**src/rtl/mac_accum.sv**
```systemverilog
// mac_accum -- burst multiply-accumulate back end.
//
// Sums a burst of len+1 unsigned 8-bit products coming from an upstream
// multiplier stage. It presents a single ACC_W-bit result with a sticky
// overflow flag, and holds that result until downstream takes it.
//
// Parameters
//   ACC_W  accumulator width in bits (legal range 8..24)
//   LEN_W  width of the burst-length field; a burst has len+1 terms
//
// Ports
//   clk         rising-edge system clock
//   rst_n       asynchronous active-low reset
//   start       one-cycle request to begin a burst (honoured only in IDLE)
//   len         burst length minus one, sampled together with start
//   in_valid    product valid from the multiplier stage
//   in_product  unsigned 8-bit product
//   in_ready    high while a product can be accepted (ACCUM only)
//   out_valid   burst result available (DONE only)
//   out_ready   downstream accepts the result
//   out_acc     accumulator register, meaningful while out_valid=1
//   out_ovf     sticky overflow flag for the current burst
//   busy        high whenever the block is not IDLE
//
// Configuration
//   MAC_ACCUM_SAT_EN  when defined, an overflowing add saturates the
//                     accumulator at 2^ACC_W-1. Otherwise the sum wraps
//                     modulo 2^ACC_W. out_ovf is the same either way.

module mac_accum #(
  parameter int ACC_W = 12,
  parameter int LEN_W = 4
) (
  input  logic             clk,
  input  logic             rst_n,
  input  logic             start,
  input  logic [LEN_W-1:0] len,
  input  logic             in_valid,
  input  logic [7:0]       in_product,
  output logic             in_ready,
  output logic             out_valid,
  input  logic             out_ready,
  output logic [ACC_W-1:0] out_acc,
  output logic             out_ovf,
  output logic             busy
);

  typedef enum logic [1:0] {
    IDLE  = 2'd0,
    ACCUM = 2'd1,
    DONE  = 2'd2
  } state_e;

  state_e           state_q, state_d;
  logic [LEN_W-1:0] cnt_q,   cnt_d;
  logic [ACC_W-1:0] acc_q,   acc_d;
  logic             ovf_q,   ovf_d;

  // One extra bit on the adder so the carry out of bit ACC_W-1 is visible.
  logic [ACC_W:0]   sum;
  logic             carry;
  logic             xfer;

  assign xfer  = (state_q == ACCUM) && in_valid;
  assign sum   = {1'b0, acc_q} + {{(ACC_W - 7){1'b0}}, in_product};
  assign carry = sum[ACC_W];

  // State, counter, accumulator and overflow registers.
  always_ff @(posedge clk or negedge rst_n) begin
    if (!rst_n) begin
      state_q <= IDLE;
      cnt_q   <= '0;
      acc_q   <= '0;
      ovf_q   <= 1'b0;
    end else begin
      state_q <= state_d;
      cnt_q   <= cnt_d;
      acc_q   <= acc_d;
      ovf_q   <= ovf_d;
    end
  end

  // Next-state logic and outputs.
  // cnt_q counts the terms still to come after the current one, so the
  // transfer taken while cnt_q is zero closes the burst.
  always_comb begin
    state_d   = state_q;
    cnt_d     = cnt_q;
    acc_d     = acc_q;
    ovf_d     = ovf_q;
    in_ready  = 1'b0;
    out_valid = 1'b0;

    unique case (state_q)
      IDLE: begin
        if (start) begin
          cnt_d   = len;
          acc_d   = '0;
          ovf_d   = 1'b0;
          state_d = ACCUM;
        end
      end

      ACCUM: begin
        in_ready = 1'b1;
        if (xfer) begin
`ifdef MAC_ACCUM_SAT_EN
          // Once pinned at all-ones, any later non-zero term carries
          // again. The accumulator therefore stays saturated for the
          // rest of the burst.
          acc_d = carry ? {ACC_W{1'b1}} : sum[ACC_W-1:0];
`else
          acc_d = sum[ACC_W-1:0];
`endif
          ovf_d = ovf_q | carry;
          cnt_d = cnt_q - LEN_W'(1);
          if (cnt_q == '0) begin
            cnt_d   = '0;
            state_d = DONE;
          end
        end
      end

      DONE: begin
        out_valid = 1'b1;
        if (out_ready) begin
          state_d = IDLE;
        end
      end

      default: begin
        state_d = IDLE;
      end
    endcase
  end

  assign out_acc = acc_q;
  assign out_ovf = ovf_q;
  assign busy    = (state_q != IDLE);

endmodule

```
**config.mk**
```make
export PLATFORM = ihp-sg13g2
export DESIGN_NAME = mac_accum
export DESIGN_NICKNAME = d
export VERILOG_FILES = /design/src/rtl/mac_accum.sv
export SDC_FILE = /design/constraint.sdc
export NUM_CORES = 1
export LEC_CHECK = 0
export BUFFER_PORTS_ARGS = -buffer_cell sg13g2_buf_2
export CORE_UTILIZATION = 45
export CTS_BUF_LIST = sg13g2_buf_2
export DETAILED_ROUTE_END_ITERATION = 8
export HOLD_SLACK_MARGIN = 0.03
export PLACE_DENSITY = 0.7
export SLEW_MARGIN = 0
export SYNTH_ARGS = -nofsm -noshare
export SYNTH_HDL_FRONTEND = slang
export SYNTH_SLANG_ARGS = --single-unit
```
**constraint.sdc**
```tcl
create_clock -name clk -period 1.35 [get_ports clk]
set_input_delay 0.27 -clock clk [delete_from_list [all_inputs] [get_ports clk]]
set_output_delay 0.27 -clock clk [all_outputs]
set_load 0.02 [all_outputs]
```
-- After elaboration in Yosys (flattened, before gate mapping)
Cells that the tools add are included.
- output and inout bits: 16
- word-level logic and storage cells: 37
- input bits: 17
- flip-flop bits (word level): 19
- reductions and logical operators: 7
- $add $sub $neg: 2
- equality and inequality tests: 6
- bitwise logic cells: 1
- muxes and demuxes: 17
- operators by type and width (kind ; count):
    $mux 12 ; 2
    $pmux 12 s2 ; 1
    $add 12x8->13 ; 1
    $mux 4 ; 3
    $mux 2 ; 4
    $pmux 4 s2 ; 1
    $ne 2x2->1 const B ; 3
    $pmux 2 s3 ; 1
    $logic_not 4->1 ; 1
    $mux 1 ; 4
    $reduce_and 4->1 ; 1
    $reduce_bool 2->1 ; 2
    $sub 4x1->4 const B ; 1
    $reduce_and 3->1 ; 1
    $eq 2x1->1 const B ; 1
    $eq 2x2->1 const B ; 1
    $logic_not 2->1 ; 1
    $ne 2x1->1 const B ; 1
    $pmux 1 s2 ; 1
    $logic_and 1x1->1 ; 1
    $or 1x1->1 ; 1

-- Longest topological paths before layout
Gate-level depths: netlist of the first run.
- depth in word-level cells: 4
- depth in mapped cells: 8
- gate-level depth less buffers: 7

-- Worst setup path after synthesis of the first run
OpenSTA, ideal clock, no wires.
- kind: register -> register
- from: register acc_q[1] (netlist: out_acc[1])
- to: register acc_q[11] (netlist: out_acc[11])
- path buffers: 0
- arrival: 1.245 ns
- stages on the path, launching flop included: 8
- setup time: 0.118 ns
- setup slack: -0.013 ns
- period minus slack after synthesis: 1.363 ns
- required time: 1.232 ns
- cells stage by stage: dfrbpq_1 > a22oi_1 > or3_2 > and4_2 > or4_2 > nand2_2 > nand4_1 > mux2_1
- cells in the longest elaborated chain, start to end: 3
- ends and longest elaborated chain (what ; RTL line ; RTL):
    from (decl) ; 56 ; logic [ACC_W-1:0] acc_q, acc_d;
    from (signal assigned) ; 73 ; acc_q <= '0;
    from (signal assigned) ; 78 ; acc_q <= acc_d;
    $add 12x8->13 ; 65 ; assign sum = {1'b0, acc_q} + {{(ACC_W - 7){1'b0}}, in_product};
    $mux 12 ; 106 ; if (xfer) begin
    $pmux 12 s2 ; 94 ; unique case (state_q)
No other way between the ends. The select of a mux whose other input is x is not followed.
A chain may end at the register's enable or synchronous reset.

-- Worst setup path in the final report of the first run
Ends and elaborated chain as after synthesis.

==> results.ini, run 1 <==
[critical_path]
cp_slowest_cell=or4_2
cp.buffers_inverters=0
cpPeakStageDelay_ns=0.26
crit_chain=a22oi_1 > or3_2 > and4_2 > or4_2 > nand2_2 > nand4_1 > mux2_1
cp_data_required_time_ns=1.42
end_kind=register
critical-path-top-delay-family=simple AND/OR/NAND/NOR gates
arrival_ns=1.38
cp-start-kind=register
critical_path_class=reg -> reg
cp_max_fo=6

[timing]
min_period_ns=1.319
setup_viol=0
slew_headroom_pct=90.60
drv_fanout=0
clock.fmax_mhz=758.3
fin_ws_ns=0.03131
rsz0062_at_grt=true
tightest_slew_ns=0.2357
finalMaxSlewViolations=0
clock_skew_ns=0.01779
hold_violations=0
period_share_pct=97.68

[route]
drt_iter0_drc=64
vias=1470
wire_per_inst_um=20.40
wirelength_um=5263
wl_metal2_um=2838
dr.max_layer_used=Metal4
drt.antenna.violating_nets=0
viasPerCell=5.698
routed-wl-metal4_um=95
drtPass1Iterations=4
route.detailed.drc=0
routed-wl-metal3_um=2328

[pwr]
clock_power_share_pct=8.8
swShare_pct=36.20
seq_power_share_pct=45.0
p_int_mw=1.651
power.density_mw_per_mm2=835.9
p_leak_nw=153.6
combPwrFrac_pct=46.2
power.switching_mw=0.9367
peakVddDrop_v=0.01290

[clocking]
cts_max_level=2
clk_pin_slew_ns=0.06
cts_made_buffers=5
cts_tree=built
cts_root_buf=buf_2
cts_sinks=19
ctsHoldBuffers=0
cts_buffer_depth=2
insertion_delay_ns=0.19

[floorplanning]
rows=19
die_h_um=110.1
core_mm2=0.005343
die_area_mm2=0.01213
ios=33
start_util_pct=47.54
n_tap_cell=0
die_w_um=110.1

[global_route]
grt_max_degree=9
overflow=0
grt_pass1_vias=1498
grt_pass1_wl_um=8488
track_usage_pct=6.108
antenna_found_initial=0

[placement]
gp_congestion=0.4900
dp_hpwl_um=4219
io_buffers=32
place_inst=245
pre_cts_ws_ns=-0.06714

[layout]
area_growth_pct=21.86
n_antenna_cell=0
drive_above_1_share_pct=20.54
regArea_um2=936.2
nFillCells=315
multi_input_area_mm2=0.001446
final_cells=258
final_nets=274

[synthesis]
yosys.cell_types.count=31
ys_seq_elements=19
synthCells=190
synth_sequential_area_ratio_pct=36.65
yosysWarnings=1
synth_ff_type=dfrbpq_1
syn_area_per_cell_um2=13.37
synthesis.area_mm2=0.002540
syn_nets=207

[status]
status=complete, no violations

[run]
cap_violations=0

[hold_path]
hold_path.class=in -> reg

power groups by stage:
stage / clock network [mW] / registers [mW] / logic (mW)
2_1_floorplan: 0 / 1.21 / 0.750
3_3_place_gp: 0 / 1.17 / 1.14
3_5_place_dp: 0 / 1.18 / 1.15
4_1_cts: 0.237 / 1.16 / 1.16
5_1_grt: 0.256 / 1.18 / 1.34
6_report: 0.228 / 1.16 / 1.20
layout by cell type, fill, tap and decap left out, types with 6 or more instances in the layout:
cell type  instances
buf_2             42
buf_1             33
nor2_1            22
nand2_1           21
o21ai_1           20
inv_1             17
dfrbpq_1          16
a21oi_1           15
a22oi_1            8
nand3_1            7
nand3b_1           6
nor3_1             6
cells by family (layout without fill, tap and decap cells):
group                  after synthesis  in the layout  synth area share, %
AND/OR/NAND/NOR                     88             88                31.36
buffers and inverters               24             92                6.858
multiplexers                         5              5                3.572
flip-flops                          19             19                36.65
XOR/XNOR                             4              4                2.286
AO/OA/AOI/OAI                       50             50                19.28
metrics by stage:
step / cell area, µm² / power (mW) / TNS, ns / hold slack [ns] / utilization [%]
after floorplan: 2542 / 1.963 / 0 / 0.2700 / -
after global placement: 2976 / 2.316 / -0.1701 / 0.2764 / 55.69
after detailed placement: 2976 / 2.330 / -0.3126 / 0.2757 / 55.69
after CTS: 3045 / 2.561 / 0 / 0.2699 / 56.98
after global routing: 3095 / 2.783 / -0.2221 / 0.2731 / 57.93
final: 3095 / 2.587 / 0 / 0.2812 / 57.93
final cells by class:
| class | instances | share of cell area [%] |
|---|---|---|
| Multi-Input combinational cell | 147 | 46.72 |
| Timing Repair Buffer | 68 | 18.00 |
| Clock inverter | 1 | 0.1758 |
| Inverter | 16 | 2.814 |
| Sequential cell | 19 | 30.25 |
| Clock buffer | 7 | 2.052 |
Yosys cell counts (2+ instances only):
master    count  area share [%]
or2_1         2            0.71
inv_1        16             3.4
xor2_1        2             1.1
nand4_1       3             1.3
mux2_1        5             3.6
nand3_1       7             2.5
buf_1         3            0.86
and2_1        5             1.8
buf_2         3             1.1
a22oi_1       8             3.4
nor3_1        6             2.1
and4_2        2             1.3
nor2_1       22             6.3
nand2_1      21             6.0
a21oi_1      17             6.1
nor2b_1       3             1.1
a21o_1        3             1.5
xnor2_1       2             1.1
nand3b_1      6             3.0
o21ai_1      20             7.1
a221oi_1      2             1.1
nand2b_1      5             1.8
dfrbpq_1     19              37
registers in the layout, indices dropped and copies added (netlist names):
name / cells
out_acc: 12
cnt_q: 4
state_q: 2
out_ovf: 1
final timing paths:
path | from | endpoint | slack [ns] | cells past startpoint
min reg2reg | out_ovf$_DFFE_PN0P_ | out_ovf$_DFFE_PN0P_ | 0.29 | 2
min in group asynchronous | rst_n | out_acc[3]$_DFFE_PN0P_ | 0.32 | 1
max in group asynchronous | rst_n | out_acc[11]$_DFFE_PN0P_ | 0.73 | 2
min | out_ready | state_q[1]$_DFFE_PN0P_ | 0.28 | 3
max reg2reg | out_acc[1]$_DFFE_PN0P_ | out_acc[11]$_DFFE_PN0P_ | 0.03 | 7
max | out_acc[1]$_DFFE_PN0P_ | out_acc[11]$_DFFE_PN0P_ | 0.03 | 7
worst min-delay path, stage by stage:
cell and delay (ns):
buf_2 0.05, nand2b_1 0.06, nand2_1 0.05
routing by layer:
layer | vias up | track usage (%)
Metal5 | - | 0
Metal2 | 633 | 14.55
Metal4 | 0 | 0.1192
Metal3 | 28 | 10.30
Metal1 | 809 | -
what timing repair did:
item                                   CTS  global route
endpoints found under the hold margin    0             0
gates resized for setup                  0             4
setup endpoints to repair                0             8
setup buffers                            0             5
Note: power is estimated with default switching activity, not from simulation.
==> run 2, diff against run 1 <==
Settings changed: CTS_BUF_LIST sg13g2_buf_2 to sg13g2_buf_4.
==> run 2 against run 1 <==
Compared with the run above: hold slack is essentially flat; critical endpoint unchanged; combinational power about the same; worst setup slack better by 0.016 ns; total power grew 1.6%; fmax up 1.2%.
==> results.ini, run 2 (synthesized netlist as in run 1, its figures left out) <==
[status]
status=complete, no violations

[clocking]
clk_pin_slew_ns=0.04
cts_buffer_depth=2
ctsHoldBuffers=0
cts_made_buffers=5
cts_root_buf=buf_4
cts_max_level=2
cts_tree=built
cts_sinks=19
insertion_delay_ns=0.19

[layout]
final_cell_mix=35 x buf_2, 31 x buf_1, 22 x nor2_1, 21 x nand2_1, 20 x o21ai_1
final_core_util_pct=58.03
area_growth_pct=22.07
largest_reg_flops=12
layout_commonest_cell=buf_2
n_antenna_cell=0
drive_above_1_share_pct=19.92
nFillCells=307
final_nets=272

[floorplanning]
ios=33
core_mm2=0.005343
rows=19
n_tap_cell=0
die_area_mm2=0.01213
die_w_um=110.1
die_h_um=110.1
start_util_pct=47.54

[timing]
setup_viol=0
clock_skew_ns=0.009834
rsz0062_at_grt=true
finalMaxSlewViolations=0
fin_ws_ns=0.04704
min_period_ns=1.303
period_share_pct=96.52
tightest_slew_ns=0.2358
slew_headroom_pct=90.59
drv_fanout=0
hold_violations=0
clock.fmax_mhz=767.5

[global_route]
grt_pass1_wl_um=8488
track_usage_pct=6.082
grt_max_degree=9
antenna_found_initial=0
grt_pass1_vias=1495
overflow=0

[pwr]
p_leak_nw=155.5
power.density_mw_per_mm2=847.8
peakVddDrop_v=0.01429

[placement]
dp_hpwl_um=4219
io_buffers=32
gp_congestion=0.4900
pre_cts_ws_ns=-0.06714

[route]
drt.antenna.violating_nets=0
vias=1469
viasPerCell=5.738
wirelength_um=5228
route.detailed.drc=0
drt_iter0_drc=70
drtPass1Iterations=4
wire_per_inst_um=20.42

[critical_path]
cpPeakStageDelay_ns=0.26
critical-path-top-delay-family=simple AND/OR/NAND/NOR gates
cp-start-kind=register
cp_data_required_time_ns=1.42
cp_slowest_cell=or4_2
crit_chain=a22oi_1 > or3_2 > and4_2 > or4_2 > nand2_2 > nand4_1 > mux2_1
arrival_ns=1.37
cp_max_fo=6
end_kind=register
cp.buffers_inverters=0
critical_path_class=reg -> reg

[hold_path]
hold_path.class=in -> reg

[run]
cap_violations=0

-- run 2: cell count changes in the layout (fill, tap and decap cells not counted) --
| cell | previous run | this run |
|---|---|---|
| buf_2 | 42 | 35 |
| buf_1 | 33 | 31 |
| buf_4 | 0 | 5 |
| inv_1 | 17 | 19 |
-- run 2: power by group --
part	internal [mW]	switching [mW]	total [mW]
registers	1.06	0.115	1.17
clock network	0.143	0.131	0.274
logic	0.490	0.695	1.18
-- run 2: worst paths after layout --
| path | startpoint | depth (start not counted) | slack (ns) | end |
|---|---|---|---|---|
| max reg2reg | out_acc[1]$_DFFE_PN0P_ | 7 | 0.05 | out_acc[11]$_DFFE_PN0P_ |
| max | out_acc[1]$_DFFE_PN0P_ | 7 | 0.05 | out_acc[11]$_DFFE_PN0P_ |
| min reg2reg | out_ovf$_DFFE_PN0P_ | 2 | 0.29 | out_ovf$_DFFE_PN0P_ |
| max in group asynchronous | rst_n | 2 | 0.73 | out_acc[11]$_DFFE_PN0P_ |
| min | out_ready | 3 | 0.28 | state_q[1]$_DFFE_PN0P_ |
| min in group asynchronous | rst_n | 1 | 0.33 | out_acc[3]$_DFFE_PN0P_ |
-- run 2: what timing repair did --
action,CTS,global route
setup endpoints to repair,0,7
endpoints found under the hold margin,0,0
gates resized for setup,0,4
setup buffers,0,3
-- run 2: per-stage QoR --
stage	TNS (ns)	std cells	power, mW	cell area [µm²]	hold WS (ns)
floorplan	0	190	1.963	2542	0.2700
detailed placement	-0.3126	245	2.330	2976	0.2757
global route	-0.06793	256	2.824	3101	0.2842
finish	0	256	2.629	3101	0.2813
CTS	0	253	2.611	3065	0.2737
global placement	-0.1701	245	2.316	2976	0.2764
-- run 2: cell type report --
| cell class | count | area, µm² | share of cell area, % |
|---|---|---|---|
| repair buffers | 66 | 542.5 | 17.50 |
| multi-input cells | 147 | 1446 | 46.64 |
| inverters | 16 | 87.09 | 2.809 |
| flip-flops and latches | 19 | 936.2 | 30.19 |
| clock buffers | 5 | 72.58 | 2.341 |
| clock inverters | 3 | 16.33 | 0.5266 |
-- run 2: worst min-delay path: cells and delay by family --
family / cells / cell delay, ns
and+or+nand+nor: 2 / 0.11
buffers and inverters: 1 / 0.05
-- run 2: routing by layer --
metal	vias up	GRT usage, %	share of wire [%]	routed length, µm
Metal1	807	-	-	-
Metal2	650	14.67	54	2845
Metal3	12	10.21	45	2334
Metal4	0	0	0.92	48
Metal5	-	0	0	0
==> run 3, diff against run 2 <==
Settings changed: CELL_PAD_IN_SITES_DETAIL_PLACEMENT set to 1, CELL_PAD_IN_SITES_GLOBAL_PLACEMENT set to 2, CORE_UTILIZATION 45 to 31, PLACE_DENSITY 0.7 to not set, PLACE_DENSITY_LB_ADDON set to 0.1.
==> run 3 against run 2 <==
Compared with the run above: sequential cell count stayed put; sequential power hardly changed; register-to-register slack about the same; highest routed layer unchanged; first-iteration DRC count down 21%; sequential share of layout area is 0.38 points lower.
==> results.ini, run 3 (synthesized netlist as in run 1, its figures left out) <==
[layout]
final_core_util_pct=40.10
drive_above_1_share_pct=21.07
final_cell_mix=37 x buf_2, 34 x buf_1, 22 x nor2_1, 20 x o21ai_1, 20 x nand2_1
area_growth_pct=23.86
n_antenna_cell=0
largest_reg_flops=12
layout_commonest_cell=buf_2
final_nets=277

[floorplanning]
core_mm2=0.007845
rows=23
start_util_pct=32.38
die_area_mm2=0.01576
die_h_um=125.5
n_tap_cell=0
die_w_um=125.5
ios=33

[critical_path]
r2r_start=out_acc[1]$_DFFE_PN0P_
end_kind=register
cp_max_fo=6
cp_data_required_time_ns=1.42
arrival_ns=1.38
startpoint=out_acc[1]$_DFFE_PN0P_
cp-start-kind=register
critical_path_class=reg -> reg

[clocking]
cts_tree=built
insertion_delay_ns=0.19
cts_root_buf=buf_4
cts_max_level=2
cts_made_buffers=5
cts_buffer_depth=2
cts_sinks=19
ctsHoldBuffers=0
clk_pin_slew_ns=0.04

[placement]
gp_congestion=0.5017
dp_hpwl_um=5065
io_buffers=32

[timing]
whs_ns=0.2747
rsz0062_at_grt=true
tightest_slew_ns=0.2599
min_period_ns=1.307
hold_violations=0
drv_fanout=0
finalMaxSlewViolations=0
period_share_pct=96.81
slew_headroom_pct=89.63
clock.fmax_mhz=765.1
setup_viol=0
clock_skew_ns=0.005119

[global_route]
antenna_found_initial=0
grt_pass1_vias=1644
track_usage_pct=5.584
grt_max_degree=9
grt_pass1_wl_um=9756
overflow=0

[route]
vias=1506
drt.antenna.violating_nets=0
wirelength_um=6340
wire_per_inst_um=24.29
route.detailed.drc=0
drt_iter0_drc=55
viasPerCell=5.770
drtPass1Iterations=4

[hold_path]
hold_path.class=in -> reg
hold_start=out_ready

[pwr]
peakVddDrop_v=0.004586
p_leak_nw=278.6
power.density_mw_per_mm2=860.2

[run]
cap_violations=0

[status]
status=complete, no violations

[run 3: cell count changes in the layout (fill, tap and decap cells not counted), sizes merged]
cell,before,now
buf,71,76
[run 3: critical path: stages (launching register included)]
cell and delay (ns):
dfrbpq_2 0.20, a22oi_1 0.09, or3_2 0.21, and4_2 0.10, or4_2 0.21, nand2_2 0.08, nand4_1 0.12, mux2_1 0.17
[run 3: path summary, 6_finish.rpt]
check | to | slack, ns | cells after the start
worst max-delay path | out_acc[11]$_DFFE_PN0P_ | 0.04 | 7
worst min-delay path | state_q[1]$_DFFE_PN0P_ | 0.27 | 3
worst max register to register | out_acc[11]$_DFFE_PN0P_ | 0.04 | 7
worst min register to register | out_ovf$_DFFE_PN0P_ | 0.29 | 2
max in group asynchronous | out_acc[5]$_DFFE_PN0P_ | 0.75 | 2
min in group asynchronous | cnt_q[0]$_DFFE_PN0P_ | 0.28 | 1
[run 3: final cells by class]
| class | instances | area (µm²) |
|---|---|---|
| Sequential cell | 19 | 938.0 |
| Clock inverter | 3 | 16.33 |
| Inverter | 16 | 87.09 |
| Timing Repair Buffer | 71 | 582.4 |
| Multi-Input combinational cell | 147 | 1450 |
| Clock buffer | 5 | 72.58 |
| Fill cell | 608 | 4699 |
[run 3: per-stage QoR]
step | cells | setup TNS (ns) | power [mW] | instance area [µm²] | worst slack [ns]
finish | 261 | 0 | 2.706 | 3146 | 0.04304
global route | 261 | -0.1748 | 2.923 | 3146 | -0.04763
CTS | 255 | 0 | 2.687 | 3075 | 0.003252
floorplan | 190 | 0 | 1.963 | 2542 | 0.0005250
global placement | 247 | -0.3187 | 2.347 | 2987 | -0.06681
detailed placement | 247 | -0.6450 | 2.392 | 2987 | -0.1336
[run 3: where the power goes]
group          switching, mW  total [mW]  internal (mW)
Combinational          0.739        1.25          0.510
Sequential             0.113        1.17           1.06
Clock                  0.143       0.287          0.143
[run 3: timing repair]
| item | 4_1_cts | 5_1_grt |
|---|---|---|
| setup buffers | 0 | 6 |
| setup endpoints to repair | 1 | 9 |
| resized for setup | 0 | 10 |
| pin swaps | 1 | 10 |
[run 3: routing by layer]
| layer | global-route usage, % | vias up | wire, µm |
|---|---|---|---|
| Metal1 | - | 814 | - |
| Metal5 | 0 | - | 0 |
| Metal4 | 0 | 0 | 25 |
| Metal2 | 13.64 | 684 | 3406 |
| Metal3 | 9.211 | 8 | 2908 |
